===== config.mk =====
export PLATFORM = asap7
export DESIGN_NAME = mc_ctrl
export DESIGN_NICKNAME = d
export VERILOG_FILES = /design/src/rtl/mc_pkg.sv /design/src/rtl/mc_decode.sv /design/src/rtl/mc_ctrl.sv
export SDC_FILE = /design/constraint.sdc
export NUM_CORES = 1
export LEC_CHECK = 0
export BUFFER_PORTS_ARGS = -buffer_cell BUFx2_ASAP7_75t_R
export CAP_MARGIN = 20
export CORE_MARGIN = 1
export CORE_UTILIZATION = 49
export CORNER = BC
export CTS_BUF_LIST = BUFx2_ASAP7_75t_R
export DETAILED_ROUTE_END_ITERATION = 16
export MAX_ROUTING_LAYER = M5
export PLACE_DENSITY_LB_ADDON = 0.3
export SYNTH_ARGS = -nofsm -noshare
export SYNTH_HDL_FRONTEND = slang
export SYNTH_SLANG_ARGS = --single-unit

===== constraint.sdc =====
# times in ps, capacitances in fF
create_clock -name clk -period 245 [get_ports clk]
set_input_delay 24.5 -clock clk [delete_from_list [all_inputs] [get_ports clk]]
set_output_delay 24.5 -clock clk [all_outputs]
set_load 0.5 [all_outputs]

===== src/rtl/mc_pkg.sv =====
// Shared encodings for the multi-cycle MIPS control path: FSM states, opcodes,
// and the select codes consumed by the npc, gpr, alu and ext datapath blocks.
package mc_pkg;

  typedef enum logic [2:0] {
    ST_FETCH  = 3'd0,
    ST_DECODE = 3'd1,
    ST_EXEC   = 3'd2,
    ST_MEM    = 3'd3,
    ST_WB     = 3'd4
  } state_t;

  localparam logic [5:0] OP_RTYPE = 6'h00;
  localparam logic [5:0] FN_ADDU  = 6'h21;
  localparam logic [5:0] FN_SUBU  = 6'h23;
  localparam logic [5:0] FN_JR    = 6'h08;
  localparam logic [5:0] OP_ORI   = 6'h0D;
  localparam logic [5:0] OP_LUI   = 6'h0F;
  localparam logic [5:0] OP_LW    = 6'h23;
  localparam logic [5:0] OP_SW    = 6'h2B;
  localparam logic [5:0] OP_BEQ   = 6'h04;
  localparam logic [5:0] OP_J     = 6'h02;
  localparam logic [5:0] OP_JAL   = 6'h03;

  localparam logic [1:0] NPC_SEQ = 2'b00;
  localparam logic [1:0] NPC_BEQ = 2'b01;
  localparam logic [1:0] NPC_J   = 2'b10;
  localparam logic [1:0] NPC_JR  = 2'b11;

  localparam logic [1:0] DST_RT  = 2'b00;
  localparam logic [1:0] DST_RD  = 2'b01;
  localparam logic [1:0] DST_R31 = 2'b10;

  localparam logic [1:0] SRC_ALU = 2'b00;
  localparam logic [1:0] SRC_MEM = 2'b01;
  localparam logic [1:0] SRC_PC4 = 2'b10;

  localparam logic [2:0] ALU_ADD   = 3'b000;
  localparam logic [2:0] ALU_SUB   = 3'b001;
  localparam logic [2:0] ALU_OR    = 3'b010;
  localparam logic [2:0] ALU_PASSB = 3'b011;

  localparam logic [1:0] EXT_ZERO = 2'b00;
  localparam logic [1:0] EXT_SIGN = 2'b01;
  localparam logic [1:0] EXT_LUI  = 2'b10;

  localparam int WAIT_W = 8;

  // One-hot instruction class; all-zero means the encoding is unsupported.
  typedef struct packed {
    logic addu;
    logic subu;
    logic jr;
    logic ori;
    logic lui;
    logic lw;
    logic sw;
    logic beq;
    logic j;
    logic jal;
  } instr_cls_t;

endpackage


===== src/rtl/mc_decode.sv =====
// Combinational instruction classifier: IR word to one-hot class plus illegal flag.
module mc_decode
  import mc_pkg::*;
(
  input  logic [31:0] instr_i,
  output instr_cls_t  cls_o,
  output logic        illegal_o
);

  logic [5:0] op;
  logic [5:0] funct;
  logic       unused_instr_bits;

  assign op    = instr_i[31:26];
  assign funct = instr_i[5:0];
  assign unused_instr_bits = ^instr_i[25:6];

  always_comb begin
    cls_o = '0;
    case (op)
      OP_RTYPE: begin
        case (funct)
          FN_ADDU: cls_o.addu = 1'b1;
          FN_SUBU: cls_o.subu = 1'b1;
          FN_JR:   cls_o.jr   = 1'b1;
          default: ;
        endcase
      end
      OP_ORI:  cls_o.ori = 1'b1;
      OP_LUI:  cls_o.lui = 1'b1;
      OP_LW:   cls_o.lw  = 1'b1;
      OP_SW:   cls_o.sw  = 1'b1;
      OP_BEQ:  cls_o.beq = 1'b1;
      OP_J:    cls_o.j   = 1'b1;
      OP_JAL:  cls_o.jal = 1'b1;
      default: ;
    endcase
  end

  assign illegal_o = (cls_o == '0);

endmodule


===== src/rtl/mc_ctrl.sv =====
// Multi-cycle control FSM: sequences fetch/decode/exec/mem/wb, drives datapath
// selects and strobes, times out stalled memory handshakes, counts retirements.
module mc_ctrl
  import mc_pkg::*;
#(
  parameter int CNT_W = 32,
  parameter int TMO   = 255
) (
  input  logic             clk,
  input  logic             rst,
  input  logic [31:0]      instr,
  input  logic             zero,
  input  logic             imem_rdy,
  input  logic             dmem_rdy,
  output logic             imem_req,
  output logic             dmem_req,
  output logic             dm_we,
  output logic             ir_we,
  output logic             pc_we,
  output logic [1:0]       npc_sel,
  output logic             gpr_we,
  output logic [1:0]       gpr_dst,
  output logic [1:0]       gpr_src,
  output logic [2:0]       alu_op,
  output logic             alu_bsel,
  output logic [1:0]       ext_op,
  output logic             illegal,
  output logic             bus_err,
  output logic [2:0]       state_o,
  output logic [CNT_W-1:0] retired
);

  localparam logic [WAIT_W-1:0] TMO_C = WAIT_W'(TMO);

  state_t            state_q, state_d;
  logic [WAIT_W-1:0] wait_q, wait_d;
  logic [CNT_W-1:0]  retired_q;
  logic              retire;
  logic              wait_expired;
  instr_cls_t        cls;
  logic              is_illegal;
  logic [2:0]        alu_op_c;
  logic              alu_bsel_c;
  logic [1:0]        ext_op_c;

  mc_decode u_decode (
    .instr_i   (instr),
    .cls_o     (cls),
    .illegal_o (is_illegal)
  );

  assign wait_expired = (wait_q == TMO_C);
  assign state_o      = state_q;
  assign retired      = retired_q;

  // ALU/extender setup, held constant across EXEC, MEM and WB.
  always_comb begin
    alu_op_c   = ALU_ADD;
    alu_bsel_c = 1'b0;
    ext_op_c   = EXT_ZERO;
    if (cls.subu || cls.beq) alu_op_c = ALU_SUB;
    if (cls.ori) begin
      alu_op_c   = ALU_OR;
      alu_bsel_c = 1'b1;
    end
    if (cls.lui) begin
      alu_op_c   = ALU_PASSB;
      alu_bsel_c = 1'b1;
      ext_op_c   = EXT_LUI;
    end
    if (cls.lw || cls.sw) begin
      alu_bsel_c = 1'b1;
      ext_op_c   = EXT_SIGN;
    end
  end

  always_comb begin
    state_d  = state_q;
    wait_d   = '0;
    retire   = 1'b0;
    imem_req = 1'b0;
    dmem_req = 1'b0;
    dm_we    = 1'b0;
    ir_we    = 1'b0;
    pc_we    = 1'b0;
    npc_sel  = NPC_SEQ;
    gpr_we   = 1'b0;
    gpr_dst  = DST_RT;
    gpr_src  = SRC_ALU;
    alu_op   = ALU_ADD;
    alu_bsel = 1'b0;
    ext_op   = EXT_ZERO;
    illegal  = 1'b0;
    bus_err  = 1'b0;

    case (state_q)
      ST_FETCH: begin
        imem_req = 1'b1;
        if (imem_rdy) begin
          ir_we   = 1'b1;
          pc_we   = 1'b1;
          npc_sel = NPC_SEQ;
          state_d = ST_DECODE;
        end else if (wait_expired) begin
          imem_req = 1'b0;
          bus_err  = 1'b1;
          state_d  = ST_FETCH;
        end else begin
          wait_d = wait_q + WAIT_W'(1);
        end
      end

      ST_DECODE: begin
        if (is_illegal) begin
          illegal = 1'b1;
          state_d = ST_FETCH;
        end else if (cls.j || cls.jal) begin
          pc_we   = 1'b1;
          npc_sel = NPC_J;
          retire  = 1'b1;
          state_d = ST_FETCH;
          if (cls.jal) begin
            gpr_we  = 1'b1;
            gpr_dst = DST_R31;
            gpr_src = SRC_PC4;
          end
        end else if (cls.jr) begin
          pc_we   = 1'b1;
          npc_sel = NPC_JR;
          retire  = 1'b1;
          state_d = ST_FETCH;
        end else begin
          state_d = ST_EXEC;
        end
      end

      ST_EXEC: begin
        alu_op   = alu_op_c;
        alu_bsel = alu_bsel_c;
        ext_op   = ext_op_c;
        if (cls.beq) begin
          npc_sel = NPC_BEQ;
          pc_we   = zero;
          retire  = 1'b1;
          state_d = ST_FETCH;
        end else if (cls.lw || cls.sw) begin
          state_d = ST_MEM;
        end else begin
          state_d = ST_WB;
        end
      end

      ST_MEM: begin
        alu_op   = alu_op_c;
        alu_bsel = alu_bsel_c;
        ext_op   = ext_op_c;
        dmem_req = 1'b1;
        dm_we    = cls.sw;
        if (dmem_rdy) begin
          if (cls.sw) begin
            retire  = 1'b1;
            state_d = ST_FETCH;
          end else begin
            state_d = ST_WB;
          end
        end else if (wait_expired) begin
          dmem_req = 1'b0;
          dm_we    = 1'b0;
          bus_err  = 1'b1;
          state_d  = ST_FETCH;
        end else begin
          wait_d = wait_q + WAIT_W'(1);
        end
      end

      ST_WB: begin
        alu_op   = alu_op_c;
        alu_bsel = alu_bsel_c;
        ext_op   = ext_op_c;
        gpr_we   = 1'b1;
        gpr_dst  = (cls.addu || cls.subu) ? DST_RD : DST_RT;
        gpr_src  = cls.lw ? SRC_MEM : SRC_ALU;
        retire   = 1'b1;
        state_d  = ST_FETCH;
      end

      default: state_d = ST_FETCH;
    endcase

    // Reset masks everything so an aborted instruction leaves no side effect.
    if (rst) begin
      retire   = 1'b0;
      imem_req = 1'b0;
      dmem_req = 1'b0;
      dm_we    = 1'b0;
      ir_we    = 1'b0;
      pc_we    = 1'b0;
      npc_sel  = NPC_SEQ;
      gpr_we   = 1'b0;
      gpr_dst  = DST_RT;
      gpr_src  = SRC_ALU;
      alu_op   = ALU_ADD;
      alu_bsel = 1'b0;
      ext_op   = EXT_ZERO;
      illegal  = 1'b0;
      bus_err  = 1'b0;
    end
  end

  always_ff @(posedge clk) begin
    if (rst) begin
      state_q   <= ST_FETCH;
      wait_q    <= '0;
      retired_q <= '0;
    end else begin
      state_q <= state_d;
      wait_q  <= wait_d;
      if (retire) retired_q <= retired_q + CNT_W'(1);
    end
  end

endmodule


==> impl.org, run 1 <==
** Outcome
- The run finished with clean final reports.

** STA
- Of the available clock period, the critical path in the final layout requires 0.991.
- Top achievable clock speed :: 4.12 GHz
- Count of final setup violators :: 0
- For the final database, setup skew stands at around 4.3 ps.
- Unrepaired setup endpoints after global routing :: true
- The worst path needs between 200 and 250 ps of the cycle, external delays included.
- Normalized max-slew margin :: 0.823
- Post-layout worst setup margin :: between 2 and 2.5 ps
- Worst slew pin tran :: about 57 ps
- Pins Over Slew Limit :: 0
- Final hold violation count :: 0

** Clock tree
- Clock latency on the worst-skew pair, taken at its later pin, is around 41 ps.
- The clock passes through at most 2 buffers.
- Root buffer cell :: BUFx2_ASAP7_75t_R
- The H-tree was split into 2 levels.
- Number of sinks on the clock net :: 43
- After clock tree synthesis, the clock-pin slew on the worst setup and hold paths is around 30 ps.
- For this design, the CTS-stage hold fixing added 0 buffers.
- TritonCTS clock tree :: done
- The number of clock buffers added by TritonCTS is 5.

** Die
- The initial utilization of the core area, before any placement, comes to 0.504.
- Total die area :: around 120 um^2
- Core footprint :: about 76 um^2
- Pin placement for this block handled about 90 I/O pins.
- After floorplanning, the core was divided into 32 placement rows.
- Measured along the x axis, the die boundary spans around 11 um.
- The floorplan step set the die height to 10.8 um.

** Setup path
- In this run the register-to-register setup slack is between 6 and 7 ps.
- Of all nets on the critical path, the largest fanout is 4.
- The critical path is of the reg2out type.
- For the worst flop-to-flop path, the logic depth is 7.
- The worst setup path is captured at an output pin.
- For the worst setup path, the data arrival time is around 220 ps.
- Startpoint Class :: flop
- STA puts the critical path data required time at ~220 ps.

** Global route
- After global routing the overflow that remains totals 0.
- Via count of the first global-routing pass :: around 3,100
- Wire length of the first global-routing pass :: around 1300 um
- Pin count of the biggest net entering global routing :: 21
- Global routing usage summed across all routing layers :: 0.112

** Logic synthesis
- In this run, distinct cell masters in the synthesized netlist total 33.
- DFFHQNx1_ASAP7_75t_R takes more of the synthesized area than any other cell.
- Sorting the synthesized cells by area gives the leading types as DFFHQNx1_ASAP7_75t_R 33%, AND3x1_ASAP7_75t_R 6.2%, INVx1_ASAP7_75t_R 6.0%, OA21x2_ASAP7_75t_R 5.6%, OR3x1_ASAP7_75t_R 5.3%.
- Cells after synthesis :: ~330
- Sequential cell area fraction in the yosys report :: 0.329
- Post-Synthesis Cell Area :: between 30 and 40 um^2
- Synthesis produced a netlist with a net count of about 360.
- Synthesis inferred between 40 and 50 register bits.
- Mean Syn Cell Area :: 0.117 um^2
- Area fraction of the dominant cell type after synthesis :: 0.329
- Yosys warning count :: 1

** Placement
- Worst slack, placed :: roughly 11 ps
- The number of placed instances, taps included, is roughly 470.
- Number of I/O port buffers :: 70
- Routability-driven placement finished with a final weighted congestion of about 0.56.
- The placed instances occupy a cell area of around 47 um^2.
- Half-perimeter wire length after detailed placement :: about 630 um

** Pwr
- Power consumption :: 427 uW
- In this run the static leakage power is 0.0341 uW.
- Across the VDD grid, the largest voltage drop is a little under 3 mV.
- For this design the ratio of total power to cell area is 8940 nW/um^2.

** Final layout
- Leaving out fill and tap cells, the most frequent cell in the layout is BUFx2_ASAP7_75t_R.
- The repair_antennas step left the layout with diodes totalling 0.
- The finished cells cover 47.8 um^2.
- Layout overhead on the synthesized area :: 25.5%
- Layout Cells excl Fill :: 488
- Of the cells placed in the final design, the portion with a size suffix greater than 1 is 0.439.
- Net count of the finished layout :: between 400 and 500
- Top library cells by usage in the layout, fill and taps aside :: 75 x BUFx2_ASAP7_75t_R, 52 x INVx1_ASAP7_75t_R, 42 x DFFHQNx1_ASAP7_75t_R

** Detailed routing
- After detailed routing, the total wire length is 792 um.
- Routed vias/inst :: 6.55
- Summing over every cut layer, the via total after detailed routing is 3,196.
- DRC marker count from the first detailed-route iteration :: 82
- Before antenna repair, the detailed router went through 3 iterations.
- Dividing the detail-routed wire length by the instance count gives approximately 1.6 um.
- Number of nets with antenna violations after routing :: 0
- Number of DRC violations after detailed routing :: 0

** Hold path
- The worst hold path was traced through 3 stages.
- Class of the worst hold path :: in2reg

** Run
- Across the run, the number of max-cap violations was 0.
## sequential cells by signal, summed over array words and instances, names as in the netlist
| name | flops |
|---|---|
| wait_q | 8 |
| retired | 32 |
| state_o | 3 |
## timing repair
action / in CTS / in global routing
pin swaps: 2 / 4
setup endpoints to repair: 4 / 3
gates cloned: 0 / 0
setup buffers: 6 / 2
gates resized for setup: 0 / 4
## per-layer routing
| layer | global-route usage | wire length, um | vias up |
|---|---|---|---|
| M1 | - | - | 1331 |
| M2 | 0.192 | 314 | 1673 |
| M3 | 0.174 | 384 | 152 |
| M4 | 0.0246 | 55 | 40 |
| M5 | 0.0270 | 38 | 0 |
| M6 | - | 0 | 0 |
| M7 | - | 0 | - |
## synth_stat cells (all sizes together)
cell type / count
INV: 53
DFFHQN: 43
AND3: 27
OR3: 27
OA21: 21
AND2: 17
BUF: 16
NOR2: 14
OAI21: 13
AO21: 12
OR4: 12
OA211: 11
OR2: 11
AOI21: 10
OR5: 9
NAND2: 7
AND5: 6
NOR3: 5
AND4: 4
AO32: 2
AOI211: 2
AO221: 1
AO31: 1
TIELO: 1
XNOR2: 1
XOR2: 1
## through the flow
| stage | util | hold slack, ps | setup TNS (ps) |
|---|---|---|---|
| 5_1_grt | 0.633 | 10.5 | -11.1 |
| 6_report | 0.633 | 9.67 | 0 |
| 2_1_floorplan | - | 37.6 | 0 |
| 3_3_place_gp | 0.616 | 39.1 | 0 |
| 4_1_cts | 0.629 | 10.9 | 0 |
| 3_5_place_dp | 0.616 | 39.5 | 0 |
## worst max-delay path, cell delays in order (launching register included)
cell and delay [ps]:
DFFHQNx1_ASAP7_75t_R 45, OR5x1_ASAP7_75t_R 35, OR3x1_ASAP7_75t_R 26, OR2x2_ASAP7_75t_R 22
OA211x2_ASAP7_75t_R 24, AND3x1_ASAP7_75t_R 13, BUFx3_ASAP7_75t_R 12
## where the power goes
group	internal [uW]	switching (uW)
combinational	19.2	22.1
clock	35.3	85.6
sequential	264	1.18
total	319	109
## cell families (layout without fill, tap and decap cells)
group,after synthesis,count (layout),share of synthesized area
other cells,1,1,0.00115
buf+inv,69,166,0.0945
xor+xnor,2,2,0.00842
flops,43,43,0.329
simple gates,139,139,0.354
compound gates,73,73,0.213
## layout make-up
cell class	count	area [um^2]
tie cells	1	0.0437
fillers	495	27.8
inverters	53	2.35
repair buffers	106	8.56
flip-flops and latches	43	12.6
clock buffers	6	0.437
clock inverters	1	0.0729
well taps	64	1.87
multi-input cells	214	21.9
## worst paths after layout
path                                    end        from
worst min-delay path            retired[25]         rst
worst min register to register   retired[7]  retired[7]
worst max-delay path                  dm_we   wait_q[3]
worst max register to register  retired[31]  retired[4]
(Power assumes the default switching activity.)
==> inputs of run 2 (changes only) <==
Settings changed: CELL_PAD_IN_SITES_DETAIL_PLACEMENT from default to 0, CELL_PAD_IN_SITES_GLOBAL_PLACEMENT from default to 2, CORE_UTILIZATION 49 to 29.
==> run 2 against run 1 <==
  * First-iteration DRC count decreased by 11%
  * Sequential share of layout area decreased by 0.36 points
  * Sequential power about the same
  * Critical path depth unchanged
  * Global-route usage decreased by 3.1 points
  * Count of clock-buffer cells in the layout unchanged
  * Sequential cell count unchanged
  * Combinational power increased by 3%
  * Setup slack improved by 3.0 ps
  * Wire length increased by 15%
  * Utilization decreased by 26 points
==> impl.org, run 2 (same netlist as run 1, synthesis figures left out) <==
** Detailed routing
- Total number of vias :: 3,279 (was 3,196)
- The first-pass iteration count of the detailed router came to 2 (was 3).
- Post-detailed-route wirelength per cell :: 1.78 um (was 1.62 um)
- Number of DRC violations after detailed routing :: 0 (unchanged)
- Number of nets with antenna violations after routing :: 0 (unchanged)
- Routed vias/inst :: 6.43 (was 6.55)
- The detailed router's first-iteration violation count was 73 (was 82).
- The total wire length is 907 um (was 792 um).

** Final layout
- The share of final-layout standard cells stronger than drive strength 1 was 0.437 (was 0.439).
- Net count of the finished layout :: 463 (was 461)
- The register area was 12.5 um^2 (was 12.6 um^2).
- The area of combinational cells with multiple inputs was 21.9 um^2 (about the same).
- Flip-flop count of the largest register, all copies and words added :: 32 (unchanged)
- Layout overhead on the synthesized area :: 27.1% (was 25.5%)
- Layout Utilization :: 0.375 (was 0.633)
- The number of fillers in the final layout came to 707 (was 495).
- Most common library cell in the layout ignoring fill and taps :: BUFx2_ASAP7_75t_R (unchanged)
- Layout Cells excl Fill :: 510 (was 488)
- The antenna diode count came to 0 (unchanged).
- Top library cells by usage in the layout, fill and taps aside :: 74 x BUFx2_ASAP7_75t_R, 52 x INVx1_ASAP7_75t_R, 43 x DFFHQNx1_ASAP7_75t_R (was 75 x BUFx2_ASAP7_75t_R, 52 x INVx1_ASAP7_75t_R, 42 x DFFHQNx1_ASAP7_75t_R)

** Clock tree
- The CTS tree is done (unchanged).
- Maximum buffer depth of the clock tree :: 2 (unchanged)
- The clock transition time at the flip-flop clock pins of the worst setup and hold paths came to 29 ps (was 30 ps).
- The number of CTS-inserted buffers is 5 (unchanged).
- The total of hold buffers inserted after clock tree synthesis was 0 (unchanged).
- The clock root buffer master was BUFx2_ASAP7_75t_R (unchanged).
- Number of H-tree branching levels :: 2 (unchanged)
- The TritonCTS sink count is 43 (unchanged).
- Clock latency at the later pin of the worst-skew pair :: 41 ps (about the same)

** STA
- Worst slew pin tran :: 55.6 ps (was 56.8 ps)
- Post-layout worst setup margin :: 5.11 ps (was 2.12 ps)
- Post-route clock skew :: 3.80 ps (was 4.34 ps)
- The maximum frequency from static timing analysis came to 4.17 GHz (was 4.12 GHz).
- Final hold violation count :: 0 (unchanged)
- The post-route setup TNS was 0 ps (unchanged).
- Worst hold slack after final layout :: 10.9 ps (was 9.67 ps)
- The setup-violating endpoint count in the final report was 0 (unchanged).
- Unrepaired setup endpoints after global routing: true (unchanged).
- The relative slew slack came to 0.826 (was 0.823).
- The final max-slew violation count was 0 (unchanged).
- The minimum clock period after layout came to 240 ps (was 243 ps).
- The portion of the clock cycle consumed by the worst path in the final layout is 0.979 (was 0.991).

** Placement
- Number of I/O port buffers :: 70 (unchanged)
- The final weighted congestion in routability-driven placement is 0.557 (was 0.565).
- The placed wire-length estimate came to 702 um (was 635 um).
- The post-placement worst setup slack was 11.0 ps (was 11.2 ps).
- The instance count after placement with tap cells included was 492 (was 473).

** Setup path
- Flop-to-flop setup slack :: 9 ps (was 7 ps)
- Number of buffers and inverters on the critical path :: 1 (unchanged)
- Critical Path Sink Type :: output pin (unchanged)
- The total number of cells along the worst setup path came to 6 (unchanged).
- Setup CP Type :: reg2out (unchanged)
- Startpoint Class :: flop (unchanged)
- The family with the most delay on the worst path was simple AND/OR/NAND/NOR gates (unchanged).
- CP Max Fanout :: 3 (was 4)
- The slowest cell on the critical path is DFFHQNx1_ASAP7_75t_R (unchanged).
- Cells along the critical path :: OR5x1 -> OR3x1 -> OR2x2 -> OA211x2 -> AND3x1 -> BUFx3 (unchanged)
- The critical path data arrival time was 215 ps (was 218 ps).
- The delay of the slowest cell on the worst path is 42 ps (was 45 ps).
- The required arrival time at the worst endpoint is 221 ps (about the same).
- The cell count of the worst reg-to-reg path came to 6 (was 7).

** Hold path
- The worst hold path cell count came to 3 (unchanged).
- The path class of the lowest-slack min-delay path is in2reg (unchanged).

** Pwr
- The leakage power summed over all cells was 0.0339 uW (was 0.0341 uW).
- Total power density per cell area :: 8860 nW/um^2 (was 8940 nW/um^2)
- The worst vdd rail ir drop was 2.78 mV (was 2.91 mV).

** Global route
- Pin count of the biggest net entering global routing :: 21 (unchanged)
- The overall overflow remaining after global route was 0 (unchanged).
- Wire length of the first global-routing pass :: 1460 um (was 1320 um)
- Global routing usage summed across all routing layers :: 0.0809 (was 0.112)
- Via count of the first global-routing pass :: 3,149 (was 3,144)

** Die
- The I/O pin count came to 92 (unchanged).
- The site row count is 42 (was 32).
- The standard cell core area was 129 um^2 (was 75.6 um^2).
- DIE HEIGHT :: 13.5 um (was 10.8 um)
- Chip width :: 13.5 um (was 10.8 um)
- The initial core utilization is 0.295 (was 0.504).
- Total die area :: 181 um^2 (was 117 um^2)

** Outcome
- Status :: finished clean (unchanged)

** Run
- The count of maximum capacitance violations is 0 (unchanged).
==> run 2: changes by cell type in the layout (fill, tap and decap cells not counted), sizes merged <==
cell | before | now
BUF | 112 | 114
==> run 2: final timing paths <==
path | from | endpoint
setup / recovery | wait_q[4] | dm_we
hold / removal | rst | retired[29]
setup reg to reg | retired[3] | retired[25]
hold reg to reg | retired[7] | retired[7]
==> run 2: stage by stage <==
stage	area (um^2)	power, uW
finish	48.4	429
floorplan	38.1	301
CTS	48.0	432
detailed placement	46.9	317
global route	48.4	443
global placement	46.9	317
==> run 2: power breakdown <==
group          internal, uW  switching (uW)  leakage [uW]  total, uW
clock network          35.2            86.4      0.000310        122
registers               264           0.788       0.00709        265
logic                  19.5            23.2        0.0265       42.7
==> run 2: tightest hold or removal path, stage by stage <==
cell and delay, ps:
BUFx2_ASAP7_75t_R 11, BUFx3_ASAP7_75t_R 21, AOI21x1_ASAP7_75t_R 8
==> run 2: timing repair <==
item	in CTS	in global routing
resized for setup	0	2
setup buffers	7	4
hold endpoints to repair	0	0
pin swaps	3	4
setup endpoints to repair	4	3
==> run 2: cell type report <==
| cell class | instances | share of cell area |
|---|---|---|
| multi-input combinational | 214 | 0.453 |
| sequential | 43 | 0.259 |
| timing repair buffer | 108 | 0.178 |
| tap | 84 | 0.0506 |
| inverter | 53 | 0.0482 |
| clock buffer | 6 | 0.00903 |
| clock inverter | 1 | 0.00151 |
| tie | 1 | 0.000903 |
==> run 2: routing by layer <==
layer / track usage / wire length (um) / vias up
M4: 0.0235 / 75 / 32
M6: - / 0 / 0
M7: - / 0 / -
M1: - / - / 1334
M5: 0.0183 / 29 / 0
M2: 0.146 / 397 / 1742
M3: 0.116 / 404 / 171
